--- config.mk ---
export PLATFORM = ihp-sg13g2
export DESIGN_NAME = jtag_ir_dr
export DESIGN_NICKNAME = d
export VERILOG_FILES = /design/src/rtl/jtag_pkg.sv /design/src/rtl/jtag_shift_reg.sv /design/src/rtl/jtag_ir_dr.sv
export SDC_FILE = /design/constraint.sdc
export NUM_CORES = 1
export LEC_CHECK = 0
export BUFFER_PORTS_ARGS = -buffer_cell sg13g2_buf_2
export CAP_MARGIN = 20
export CORE_UTILIZATION = 50
export DETAILED_ROUTE_END_ITERATION = 6
export PLACE_DENSITY = 0.82
export SLEW_MARGIN = 40
export SYNTH_ARGS = -nofsm -noshare
export SYNTH_HDL_FRONTEND = slang
export SYNTH_SLANG_ARGS = --single-unit
export TNS_END_PERCENT = 10
--- constraint.sdc ---
create_clock -name tck_i -period 1.7 [get_ports tck_i]
set_input_delay 0.085 -clock tck_i [delete_from_list [all_inputs] [get_ports tck_i]]
set_output_delay 0.085 -clock tck_i [all_outputs]
set_load 0.02 [all_outputs]
--- src/rtl/jtag_pkg.sv ---
// jtag_pkg
// Shared definitions for the JTAG instruction/data register block.
// Holds the TAP state encoding (the same encoding the upstream TAP
// controller drives onto its state output) and the 4-bit opcode constants.
// Opcodes are zero-extended by the consumer when the IR is wider than 4 bits.
// The all-ones BYPASS opcode is width dependent, so it is built locally as '1.

package jtag_pkg;

   // IEEE 1149.1 style TAP state encoding, all sixteen codes used
   typedef enum logic [3:0] {
      TAP_EXIT2_DR         = 4'h0,
      TAP_EXIT1_DR         = 4'h1,
      TAP_SHIFT_DR         = 4'h2,
      TAP_PAUSE_DR         = 4'h3,
      TAP_SELECT_IR        = 4'h4,
      TAP_UPDATE_DR        = 4'h5,
      TAP_CAPTURE_DR       = 4'h6,
      TAP_SELECT_DR        = 4'h7,
      TAP_EXIT2_IR         = 4'h8,
      TAP_EXIT1_IR         = 4'h9,
      TAP_SHIFT_IR         = 4'hA,
      TAP_PAUSE_IR         = 4'hB,
      TAP_RUN_IDLE         = 4'hC,
      TAP_UPDATE_IR        = 4'hD,
      TAP_CAPTURE_IR       = 4'hE,
      TAP_TEST_LOGIC_RESET = 4'hF
   } tapState_t;

   localparam logic [3:0] OPC_IDCODE = 4'b0001;
   localparam logic [3:0] OPC_USER   = 4'b1000;

   // Value loaded into the IR shift register on Capture-IR (LSBs 01)
   localparam logic [1:0] IR_CAPTURE_LSBS = 2'b01;

endpackage

--- src/rtl/jtag_shift_reg.sv ---
// jtag_shift_reg
// Generic JTAG shift register: parallel capture, right shift with TDI
// entering at the MSB, otherwise hold. Used for the IR, IDCODE and USER
// registers.
// Ports:
//   clk_i        - TCK
//   rst_i        - synchronous active-high reset, clears the register
//   capture_i    - load captureVal_i (has priority over shift_i)
//   shift_i      - shift right one place, tdi_i into the MSB
//   captureVal_i - parallel capture value
//   tdi_i        - serial data in
//   data_o       - current register contents
//   lsb_o        - current LSB, i.e. the bit that leaves on the next shift

import jtag_pkg::*;

module jtag_shift_reg #(
   parameter int WIDTH = 8
) (
   input  logic             clk_i,
   input  logic             rst_i,
   input  logic             capture_i,
   input  logic             shift_i,
   input  logic [WIDTH-1:0] captureVal_i,
   input  logic             tdi_i,
   output logic [WIDTH-1:0] data_o,
   output logic             lsb_o
);

   logic [WIDTH-1:0] data_q;
   logic [WIDTH-1:0] data_d;
   logic [WIDTH-1:0] shifted;

   // A one-bit register simply becomes TDI; wider ones drop their LSB
   generate
      if (WIDTH == 1) begin : gSingle
         assign shifted = tdi_i;
      end else begin : gMulti
         assign shifted = {tdi_i, data_q[WIDTH-1:1]};
      end
   endgenerate

   // Capture wins over shift; with neither strobe the register holds,
   // which covers Pause/Exit and every state not aimed at this register
   always_comb begin
      data_d = data_q;
      if (capture_i) begin
         data_d = captureVal_i;
      end else if (shift_i) begin
         data_d = shifted;
      end
   end

   // State register with synchronous reset
   always_ff @(posedge clk_i) begin
      if (rst_i) begin
         data_q <= '0;
      end else begin
         data_q <= data_d;
      end
   end

   assign data_o = data_q;
   assign lsb_o  = data_q[0];

endmodule

--- src/rtl/jtag_ir_dr.sv ---
// jtag_ir_dr
// JTAG instruction register plus BYPASS / IDCODE / USER data registers,
// driven by the TAP state published by an external TAP controller.
// Optional feature macro: JTAG_IDCODE_EN. When defined, the 32-bit IDCODE
// register exists and IDCODE is the reset instruction. When undefined, no
// IDCODE register is built, the IDCODE opcode decodes as BYPASS and the
// reset instruction is BYPASS.
// Ports:
//   tck_i      - sole clock, all state changes on the rising edge
//   trst_i     - synchronous active-high reset, overrides state_i
//   state_i    - current TAP state (jtag_pkg::tapState_t)
//   tdi_i      - serial data in
//   tdo_o      - registered serial data out
//   tdo_en_o   - high while tdo_o carries shift data
//   user_in_i  - parallel value captured into the USER register
//   user_out_o - parallel value latched from the USER register on Update-DR
//   user_upd_o - one-cycle pulse when user_out_o is written
//   ir_out_o   - currently active instruction

import jtag_pkg::*;

module jtag_ir_dr #(
   parameter int          IR_WIDTH     = 4,
   parameter int          USER_WIDTH   = 8,
   parameter logic [31:0] IDCODE_VALUE = 32'h1234_5001
) (
   input  logic                  tck_i,
   input  logic                  trst_i,
   input  tapState_t             state_i,
   input  logic                  tdi_i,
   output logic                  tdo_o,
   output logic                  tdo_en_o,
   input  logic [USER_WIDTH-1:0] user_in_i,
   output logic [USER_WIDTH-1:0] user_out_o,
   output logic                  user_upd_o,
   output logic [IR_WIDTH-1:0]   ir_out_o
);

   localparam logic [IR_WIDTH-1:0] IR_BYPASS  = '1;
   localparam logic [IR_WIDTH-1:0] IR_IDCODE  = IR_WIDTH'(OPC_IDCODE);
   localparam logic [IR_WIDTH-1:0] IR_USER    = IR_WIDTH'(OPC_USER);
   localparam logic [IR_WIDTH-1:0] IR_CAPTURE = IR_WIDTH'(IR_CAPTURE_LSBS);
`ifdef JTAG_IDCODE_EN
   localparam logic [IR_WIDTH-1:0] IR_RESET   = IR_IDCODE;
`else
   localparam logic [IR_WIDTH-1:0] IR_RESET   = IR_BYPASS;
`endif

   logic [IR_WIDTH-1:0]   irOut_q;
   logic [USER_WIDTH-1:0] userOut_q;
   logic                  userUpd_q;
   logic                  bypass_q;
   logic                  tdo_q;
   logic                  tdoEn_q;
   logic                  tdo_d;
   logic                  tdoEn_d;

   logic captureIr;
   logic shiftIr;
   logic updateIr;
   logic captureDr;
   logic shiftDr;
   logic updateDr;
   logic testLogicReset;

   logic selIdcode;
   logic selUser;
   logic selBypass;

   logic [IR_WIDTH-1:0]   irData;
   logic                  irLsb;
   logic [USER_WIDTH-1:0] userData;
   logic                  userLsb;
   logic                  idcodeLsb;

   // Decode the TAP state into one-hot strobes. Any encoding that matches
   // none of them leaves every register holding its value.
   always_comb begin
      captureIr      = (state_i == TAP_CAPTURE_IR);
      shiftIr        = (state_i == TAP_SHIFT_IR);
      updateIr       = (state_i == TAP_UPDATE_IR);
      captureDr      = (state_i == TAP_CAPTURE_DR);
      shiftDr        = (state_i == TAP_SHIFT_DR);
      updateDr       = (state_i == TAP_UPDATE_DR);
      testLogicReset = (state_i == TAP_TEST_LOGIC_RESET);
   end

   // Instruction decode: anything that is not a recognised opcode selects
   // the bypass bit. IR_OUT only moves on Update-IR / Test-Logic-Reset, so
   // the selection is stable for the whole of a DR scan.
   always_comb begin
      selIdcode = 1'b0;
`ifdef JTAG_IDCODE_EN
      selIdcode = (irOut_q == IR_IDCODE);
`endif
      selUser   = (irOut_q == IR_USER);
      selBypass = !selIdcode && !selUser;
   end

   jtag_shift_reg #(
      .WIDTH(IR_WIDTH)
   ) uIrShift (
      .clk_i        (tck_i),
      .rst_i        (trst_i),
      .capture_i    (captureIr),
      .shift_i      (shiftIr),
      .captureVal_i (IR_CAPTURE),
      .tdi_i        (tdi_i),
      .data_o       (irData),
      .lsb_o        (irLsb)
   );

   jtag_shift_reg #(
      .WIDTH(USER_WIDTH)
   ) uUserShift (
      .clk_i        (tck_i),
      .rst_i        (trst_i),
      .capture_i    (captureDr && selUser),
      .shift_i      (shiftDr && selUser),
      .captureVal_i (user_in_i),
      .tdi_i        (tdi_i),
      .data_o       (userData),
      .lsb_o        (userLsb)
   );

`ifdef JTAG_IDCODE_EN
   logic [31:0] idcodeData;

   jtag_shift_reg #(
      .WIDTH(32)
   ) uIdcodeShift (
      .clk_i        (tck_i),
      .rst_i        (trst_i),
      .capture_i    (captureDr && selIdcode),
      .shift_i      (shiftDr && selIdcode),
      .captureVal_i (IDCODE_VALUE),
      .tdi_i        (tdi_i),
      .data_o       (idcodeData),
      .lsb_o        (idcodeLsb)
   );
`else
   assign idcodeLsb = 1'b0;
`endif

   // TDO source for the next edge: the LSB of whichever register is being
   // shifted on that same edge, so TDO trails state entry by one cycle.
   // Outside the shift states TDO is forced low with the enable dropped.
   always_comb begin
      tdo_d   = 1'b0;
      tdoEn_d = 1'b0;
      if (shiftIr) begin
         tdo_d   = irLsb;
         tdoEn_d = 1'b1;
      end else if (shiftDr) begin
         tdoEn_d = 1'b1;
         if (selUser) begin
            tdo_d = userLsb;
         end else if (selIdcode) begin
            tdo_d = idcodeLsb;
         end else begin
            tdo_d = bypass_q;
         end
      end
   end

   // Output and control registers. Reset has priority over any state so a
   // scan interrupted mid-shift restarts cleanly from the next capture.
   always_ff @(posedge tck_i) begin
      if (trst_i) begin
         irOut_q   <= IR_RESET;
         userOut_q <= '0;
         userUpd_q <= 1'b0;
         bypass_q  <= 1'b0;
         tdo_q     <= 1'b0;
         tdoEn_q   <= 1'b0;
      end else begin
         tdo_q     <= tdo_d;
         tdoEn_q   <= tdoEn_d;
         userUpd_q <= updateDr && selUser;
         if (updateDr && selUser) begin
            userOut_q <= userData;
         end
         if (testLogicReset) begin
            irOut_q <= IR_RESET;
         end else if (updateIr) begin
            irOut_q <= irData;
         end
         if (captureDr && selBypass) begin
            bypass_q <= 1'b0;
         end else if (shiftDr && selBypass) begin
            bypass_q <= tdi_i;
         end
      end
   end

   assign tdo_o      = tdo_q;
   assign tdo_en_o   = tdoEn_q;
   assign user_out_o = userOut_q;
   assign user_upd_o = userUpd_q;
   assign ir_out_o   = irOut_q;

endmodule

==> impl_metrics.yaml, run 1 <==
status:
  status: "completed"
floorplanning:
  core_area_mm2: 0.00474
  design.die.area_mm2: 0.0111
  dieHeight_um: 105
  row_count: 18
  io_pins: 30
  initial_core_util_pct: 52.1
  nWellTaps: 0
  die_x_um: 105
cells_and_area:
  fin_area_mm2: 0.00300
  areaGrowthSynthToFinish_pct: 21.4
  fin_cells: 187
  diodes: 0
  nets: 204
  fillers: 237
  final_cell_mix: "buf_2 (29), dfrbpq_1 (28), tiehi (28)"
  layout_commonest_cell: "buf_2"
  drive_gt1_share_pct: 19.8
  fin_util_pct: 63.3
clocking:
  cts_inserted_buffers: 5
  clock_latency_ns: 0.19
  post_cts_resized: 0
  clk_path_buf_depth: 2
  post-cts-setup-buffers: 0
  holdBufCountCts: 0
  cts_tree: "done"
  cts-root-buf: "buf_4"
  cts.sinks: 28
  clk_pin_slew_ns: 0.05
  h-tree-depth: 2
sta:
  rsz0062_at_grt: "no"
  holdWs_ns: 0.0747
  fin_crit_sh_pct: 72.1
  worst_slew_pin_slew_ns: 0.475
  hold_viol_final: 0
  fin_ws_ns: 0.475
  fin_crit_ns: 1.23
  drv_fanout: 0
  maxSlewViolCount: 0
  setup_tns_ns: 0
  relSlewSlack_pct: 81.1
  finalSetupViolCount: 0
  fmax_mhz: 816
  finalClockSkew_ns: 0.00510
grt:
  grt_pass1_vias: 1048
  grt_max_degree: 9
  antenna_found_initial: 0
  grt_usage_pct: 5.69
  grt_pass1_wl_um: 6720
  grt_overflow: 0
route:
  wl_metal3_um: 1490
  vias: 963
  drc_errors: 0
  antenna_left: 0
  routedWlPerCell_um: 22.1
  routed_via_density: 5.15
  drt_iter0_markers: 43
  wirelength_um: 4140
  drt_pass1_iterations: 4
  route.metal4.wl_um: 70
  drt-metal2-wl_um: 2570
  highest_layer: "Metal5"
critical_path:
  r2r-end: "user_out_o[6]"
  endpoint_kind: "flop"
  critical_path_class: "flop to flop"
  crit_path_max_fanout: 5
  worstPathArrival_ns: 1.29
  start_kind: "flop"
  ff2ff_path_depth: 5
  crit_end: "user_out_o[6]"
  r2r-start: "ir_out_o[3]"
  critPathLaunch: "ir_out_o[3]"
  rrSetupSlack_ns: 0.47
  required_ns: 1.77
placement:
  dp_slack_ns: 0.488
  hpwl_um: 3410
  placed_area_mm2: 0.00292
  dp.cells: 182
  port_buffers: 29
  globalplace.congestion: 0.473
logic_synthesis:
  ys_warn_count: 1
  synth_area_per_cell_um2: 19.6
  synth_cells: 126
  syn_area_mm2: 0.00247
  synthDistinctLibCells: 22
  synth_seq_cells: 28
  ys_seq_area_share_pct: 55.6
job:
  drv_cap: 0
hold_path:
  hold_class: "input pin to flop"
power:
  p_leak_nw: 125
  p_per_area_mw_per_mm2: 395
  p_total_mw: 1.18
  vdd_ir_drop_max_v: 0.00197
==> routing by layer <==
layer   GRT usage (%)  up-vias
Metal5              0        -
Metal4              0        2
Metal3           7.62       20
Metal2           16.3      394
Metal1              -      547
==> cell usage after synthesis <==
cell type	number	area share, %
nand2b_1	1	0.37
nor2b_1	10	3.7
buf_2	2	0.74
or2_2	1	0.44
nor4_2	1	0.88
nand2_1	6	1.8
nor4_1	1	0.44
a21oi_1	4	1.5
nor3_1	11	4.0
and2_1	15	5.5
o21ai_1	5	1.8
nand2b_2	1	0.59
mux2_1	23	17
buf_1	5	1.5
or2_1	1	0.37
nand3b_1	2	1.0
tiehi	1	0.29
inv_1	2	0.44
nand3_1	1	0.37
or4_1	1	0.59
nor2_1	4	1.2
dfrbpq_1	28	56
==> how the worst min path moves through the flow <==
stage | from | end | slack [ns] | depth (start not counted)
after global routing | trst_i | uIrShift.data_o[2] | 0.08 | 2
after CTS | trst_i | uIrShift.data_o[1] | 0.08 | 2
after detailed placement | trst_i | uIrShift.data_o[1] | 0.29 | 2
after global placement | trst_i | uIrShift.data_o[3] | 0.27 | 2
after floorplan | trst_i | tdo_en_o | 0.15 | 1
final | trst_i | uIrShift.data_o[2] | 0.07 | 2
==> final cells by class <==
class,count,area [um2],share of cell area [%]
Clock buffer,5,72.6,2.42
Inverter,2,10.9,0.363
Multi-Input combinational cell,88,1020,34.2
Sequential cell,28,1370,45.8
Tie cell,28,203,6.78
Timing Repair Buffer,36,314,10.5
==> worst max-delay path: stages, from the launching register on <==
cell and delay (ns):
dfrbpq_1 0.23, nand2b_2 0.11, or4_1 0.32, buf_1 0.18
mux2_1 0.16, nor2b_1 0.10
==> report_power, final <==
part | switching [mW] | internal (mW)
registers | 0.00256 | 0.883
clock network | 0.126 | 0.109
logic | 0.0348 | 0.0269
==> cells by family after synthesis <==
family          synth area share [%]
compound gates                  3.31
buf+inv                         2.65
flops                           55.6
mux                             16.9
other cells                    0.294
simple gates                    21.3
==> registers in the layout, indices dropped and copies added (netlist names) <==
register,flops
uUserShift.data_o,8
user_out_o,8
ir_out_o,4
uIrShift.data_o,4
bypass_q,1
tdo_en_o,1
tdo_o,1
user_upd_o,1
Power figures use the tool's default switching activity.
==> run 2, diff against run 1 <==
Clock period 1.7 ns to 1.28 ns, I/O delays scaled along.
==> run 2 against run 1 <==
Sequential share of layout area shrank 0.33 points. Utilization grew 0.46 points. Design area grew 0.73%. Clock power rose by 35%. Fmax rose by 10%. Worst hold slack worse by 0.042 ns. Highest routed layer is now Metal4. Register-to-register slack worse by 0.31 ns. Via count is 1.6% higher. Routed wire length increased by 0.12%. Power grew 33%. Die area did not move. Largest power group unchanged. Combinational power is 34% higher.
==> impl_metrics.yaml, run 2 (synthesis gave the netlist of run 1 again) <==
placement:
  globalplace.congestion: 0.472
  hpwl_um: 3390
  placed_area_mm2: 0.00294
  dp.cells: 185
  port_buffers: 29
route:
  wirelength_um: 4140
  vias: 978
  routedWlPerCell_um: 21.8
  antenna_left: 0
  drt_pass1_iterations: 5
  drt_iter0_markers: 79
  drc_errors: 0
  routed_via_density: 5.15
floorplanning:
  core_area_mm2: 0.00474
  initial_core_util_pct: 52.1
  io_pins: 30
  design.die.area_mm2: 0.0111
  dieHeight_um: 105
  die_x_um: 105
  nWellTaps: 0
  row_count: 18
sta:
  rsz0062_at_grt: "no"
  finalSetupViolCount: 0
  hold_viol_final: 0
  finalClockSkew_ns: 0.00368
  worst_slew_pin_slew_ns: 0.256
  drv_fanout: 0
  fin_crit_ns: 1.11
  maxSlewViolCount: 0
  fmax_mhz: 899
  fin_crit_sh_pct: 86.9
  setup_tns_ns: 0
  relSlewSlack_pct: 89.8
critical_path:
  crit_path_max_fanout: 5
  critical_path_class: "flop to flop"
  crit_chain: "or2_2, or4_1, buf_1, mux2_1, nor2b_1"
  worstPathArrival_ns: 1.18
  path_buf_inv: 1
  cp_slowest_cell: "or4_1"
  endpoint_kind: "flop"
  cpPeakStageDelay_ns: 0.23
  critical_path.top_delay_family: "simple AND/OR/NAND/NOR gates"
  start_kind: "flop"
  required_ns: 1.35
cells_and_area:
  drive_gt1_share_pct: 19.5
  final_cell_mix: "buf_2 (29), dfrbpq_1 (28), tiehi (28)"
  nets: 207
  fin_area_mm2: 0.00302
  layout_commonest_cell: "buf_2"
  fillers: 256
  areaGrowthSynthToFinish_pct: 22.3
  diodes: 0
  fin_cells: 190
  regArea_mm2: 0.00137
  multi_input_area_mm2: 0.00102
clocking:
  h-tree-depth: 2
  clk_pin_slew_ns: 0.05
  cts_tree: "done"
  clk_path_buf_depth: 2
  post_cts_resized: 0
  clock_latency_ns: 0.19
  post-cts-setup-buffers: 0
  cts-root-buf: "buf_4"
  cts_inserted_buffers: 5
  holdBufCountCts: 0
  cts.sinks: 28
grt:
  antenna_found_initial: 0
  grt_pass1_vias: 1027
  grt_pass1_wl_um: 6620
  grt_max_degree: 9
  grt_usage_pct: 5.55
  grt_overflow: 0
power:
  vdd_ir_drop_max_v: 0.00551
  p_leak_nw: 117
  p_per_area_mw_per_mm2: 522
status:
  status: "completed"
hold_path:
  hold_class: "input pin to flop"
job:
  drv_cap: 0
-- run 2: cell types whose count changed in the layout (fill, tap and decap cells not counted) --
cell	before	now
buf_1	7	10
-- run 2: routing by layer --
metal | track usage, % | up-vias | wire [um]
Metal4 | 0 | 0 | 52
Metal5 | 0 | - | 0
Metal2 | 15.7 | 413 | 2580
Metal3 | 7.58 | 11 | 1510
Metal1 | - | 554 | -
-- run 2: cell type report --
class	instances	area share (%)
flip-flops and latches	28	45.5
clock buffers	5	2.41
repair buffers	39	11.1
inverters	2	0.361
multi-input cells	88	33.9
tie cells	28	6.73
-- run 2: worst paths after layout --
| path | end | depth (start not counted) | startpoint | slack [ns] |
|---|---|---|---|---|
| min | user_out_o[5] | 2 | trst_i | 0.03 |
| max | user_out_o[6] | 5 | ir_out_o[0] | 0.17 |
| min reg2reg | uIrShift.data_o[2] | 2 | uIrShift.data_o[2] | 0.32 |
| max reg2reg | user_out_o[6] | 5 | ir_out_o[0] | 0.17 |
-- run 2: where the power goes --
group	internal (mW)	switching, mW
clock	0.145	0.173
combinational	0.0362	0.0466
sequential	1.17	0.00329
-- run 2: metrics by stage --
stage | hold WS, ns | power [mW] | util, % | setup WS (ns)
floorplan | 0.131 | 1.24 | - | 0.139
global placement | 0.238 | 1.27 | 62.2 | 0.214
detailed placement | 0.236 | 1.27 | 62.2 | 0.180
CTS | 0.0253 | 1.59 | 63.7 | 0.163
global route | 0.0220 | 1.62 | 63.7 | 0.0762
finish | 0.0330 | 1.58 | 63.7 | 0.168
-- run 2: worst register-to-register path: cells and delay by family (launching register included) --
family                 cells  stage delay, ns
buffers and inverters      1            0.14
DFF                        1            0.19
muxes                      1            0.16
and+or+nand+nor            3            0.50
==> run 3, diff against run 2 <==
Clock period 1.28 ns to 1.3 ns, I/O delays scaled along.
==> run 3 against run 2 <==
Combinational power decreased by 1%. Sequential power barely moved. Highest routed layer unchanged. First-iteration DRC count down 53%. Worst setup slack improved by 0.026 ns. Via count decreased by 1.5%. Die area is the same. Critical endpoint is now uUserShift.data_o[5]. Critical path depth unchanged. Flip-flop and latch count did not move. Final cell count did not move. Worst hold slack improved by 0.012 ns. Largest power group unchanged. Largest cell class unchanged. Clock skew about the same.
==> impl_metrics.yaml, run 3 (synthesis gave the netlist of run 1 again) <==
status:
  status: "completed"
hold_path:
  hold_depth: 2
  hold_class: "input pin to flop"
floorplanning:
  dieHeight_um: 105
  row_count: 18
  initial_core_util_pct: 52.1
  nWellTaps: 0
  io_pins: 30
  die_x_um: 105
  core_area_mm2: 0.00474
  design.die.area_mm2: 0.0111
route:
  highest_layer: "Metal4"
  wl_metal3_um: 1510
  route.metal4.wl_um: 20
  drt-metal2-wl_um: 2620
  drt_pass1_iterations: 4
  drc_errors: 0
  antenna_left: 0
  wirelength_um: 4150
  drt_iter0_markers: 37
  vias: 963
  routed_via_density: 5.07
  routedWlPerCell_um: 21.8
cells_and_area:
  nets: 207
  areaGrowthSynthToFinish_pct: 22.3
  final_cell_mix: "buf_2 (29), dfrbpq_1 (28), tiehi (28)"
  fillers: 244
  drive_gt1_share_pct: 19.5
  diodes: 0
  layout_commonest_cell: "buf_2"
critical_path:
  rrSetupSlack_ns: 0.19
  required_ns: 1.39
  critical_path_class: "flop to flop"
  worstPathArrival_ns: 1.19
  endpoint_kind: "flop"
  start_kind: "flop"
  crit_path_max_fanout: 8
  ff2ff_path_depth: 5
power:
  p_comb_share_pct: 5.3
  vdd_ir_drop_max_v: 0.00259
  pwr-share-clk_pct: 20.5
  switchingPower_mw: 0.226
  p_per_area_mw_per_mm2: 516
  internal_power_mw: 1.33
  sequentialPowerShare_pct: 74.3
  p_sw_share_pct: 14.5
  p_leak_nw: 122
clocking:
  clk_path_buf_depth: 2
  post_cts_resized: 0
  clock_latency_ns: 0.20
  holdBufCountCts: 0
  cts-root-buf: "buf_4"
  cts.sinks: 28
  post-cts-setup-buffers: 0
  h-tree-depth: 2
  cts_tree: "done"
  cts_inserted_buffers: 5
  clk_pin_slew_ns: 0.05
sta:
  fin_crit_ns: 1.11
  fin_crit_sh_pct: 85.1
  worst_slew_pin_slew_ns: 0.245
  hold_viol_final: 0
  setup_tns_ns: 0
  finalClockSkew_ns: 0.00338
  holdWs_ns: 0.0447
  relSlewSlack_pct: 90.2
  finalSetupViolCount: 0
  maxSlewViolCount: 0
  drv_fanout: 0
  rsz0062_at_grt: "no"
  fmax_mhz: 904
grt:
  grt_usage_pct: 5.64
  grt_pass1_wl_um: 6720
  grt_pass1_vias: 1015
  antenna_found_initial: 0
  grt_max_degree: 9
  grt_overflow: 0
placement:
  hpwl_um: 3450
  port_buffers: 29
  globalplace.congestion: 0.471
job:
  drv_cap: 0
-- run 3: cell counts in the layout (fill, tap and decap cells not counted) --
Identical to the previous run, type by type.
-- run 3: per-stage QoR --
step	std cells	worst slack (ns)	power, mW	area (um2)	util (%)
floorplan	153	0.159	1.22	2660	-
global placement	185	0.230	1.25	2940	62.2
detailed placement	185	0.200	1.25	2940	62.2
CTS	190	0.185	1.56	3020	63.7
global route	190	0.0830	1.60	3020	63.7
finish	190	0.194	1.56	3020	63.7
-- run 3: cell type report --
class	instances	area, um2	area share, %
sequential	28	1370	45.5
clock buffer	5	72.6	2.41
inverter	2	10.9	0.361
tie	28	203	6.73
multi-input combinational	88	1020	33.9
timing repair buffer	39	336	11.1
-- run 3: worst paths after layout --
kind,start,end
hold reg to reg,uIrShift.data_o[1],uIrShift.data_o[1]
hold / removal,trst_i,user_out_o[5]
setup reg to reg,ir_out_o[2],uUserShift.data_o[5]
setup / recovery,ir_out_o[2],uUserShift.data_o[5]
-- run 3: metal layers --
layer	vias to the layer above	global-route usage, %
Metal2	405	16.1
Metal1	552	-
Metal4	0	0
Metal3	6	7.58
Metal5	-	0
-- run 3: power groups by stage --
stage	Combinational, mW	Sequential (mW)	Clock (mW)
finish	0.0818	1.16	0.319
global route	0.0914	1.16	0.356
CTS	0.0809	1.16	0.324
detailed placement	0.0807	1.17	0
global placement	0.0777	1.17	0
floorplan	0.0481	1.18	0
-- run 3: critical path, cell delays in order, from the launching register on --
cell and delay (ns):
dfrbpq_1 0.19, nand2b_2 0.14, nor4_2 0.14, buf_1 0.23, mux2_1 0.22, and2_1 0.08
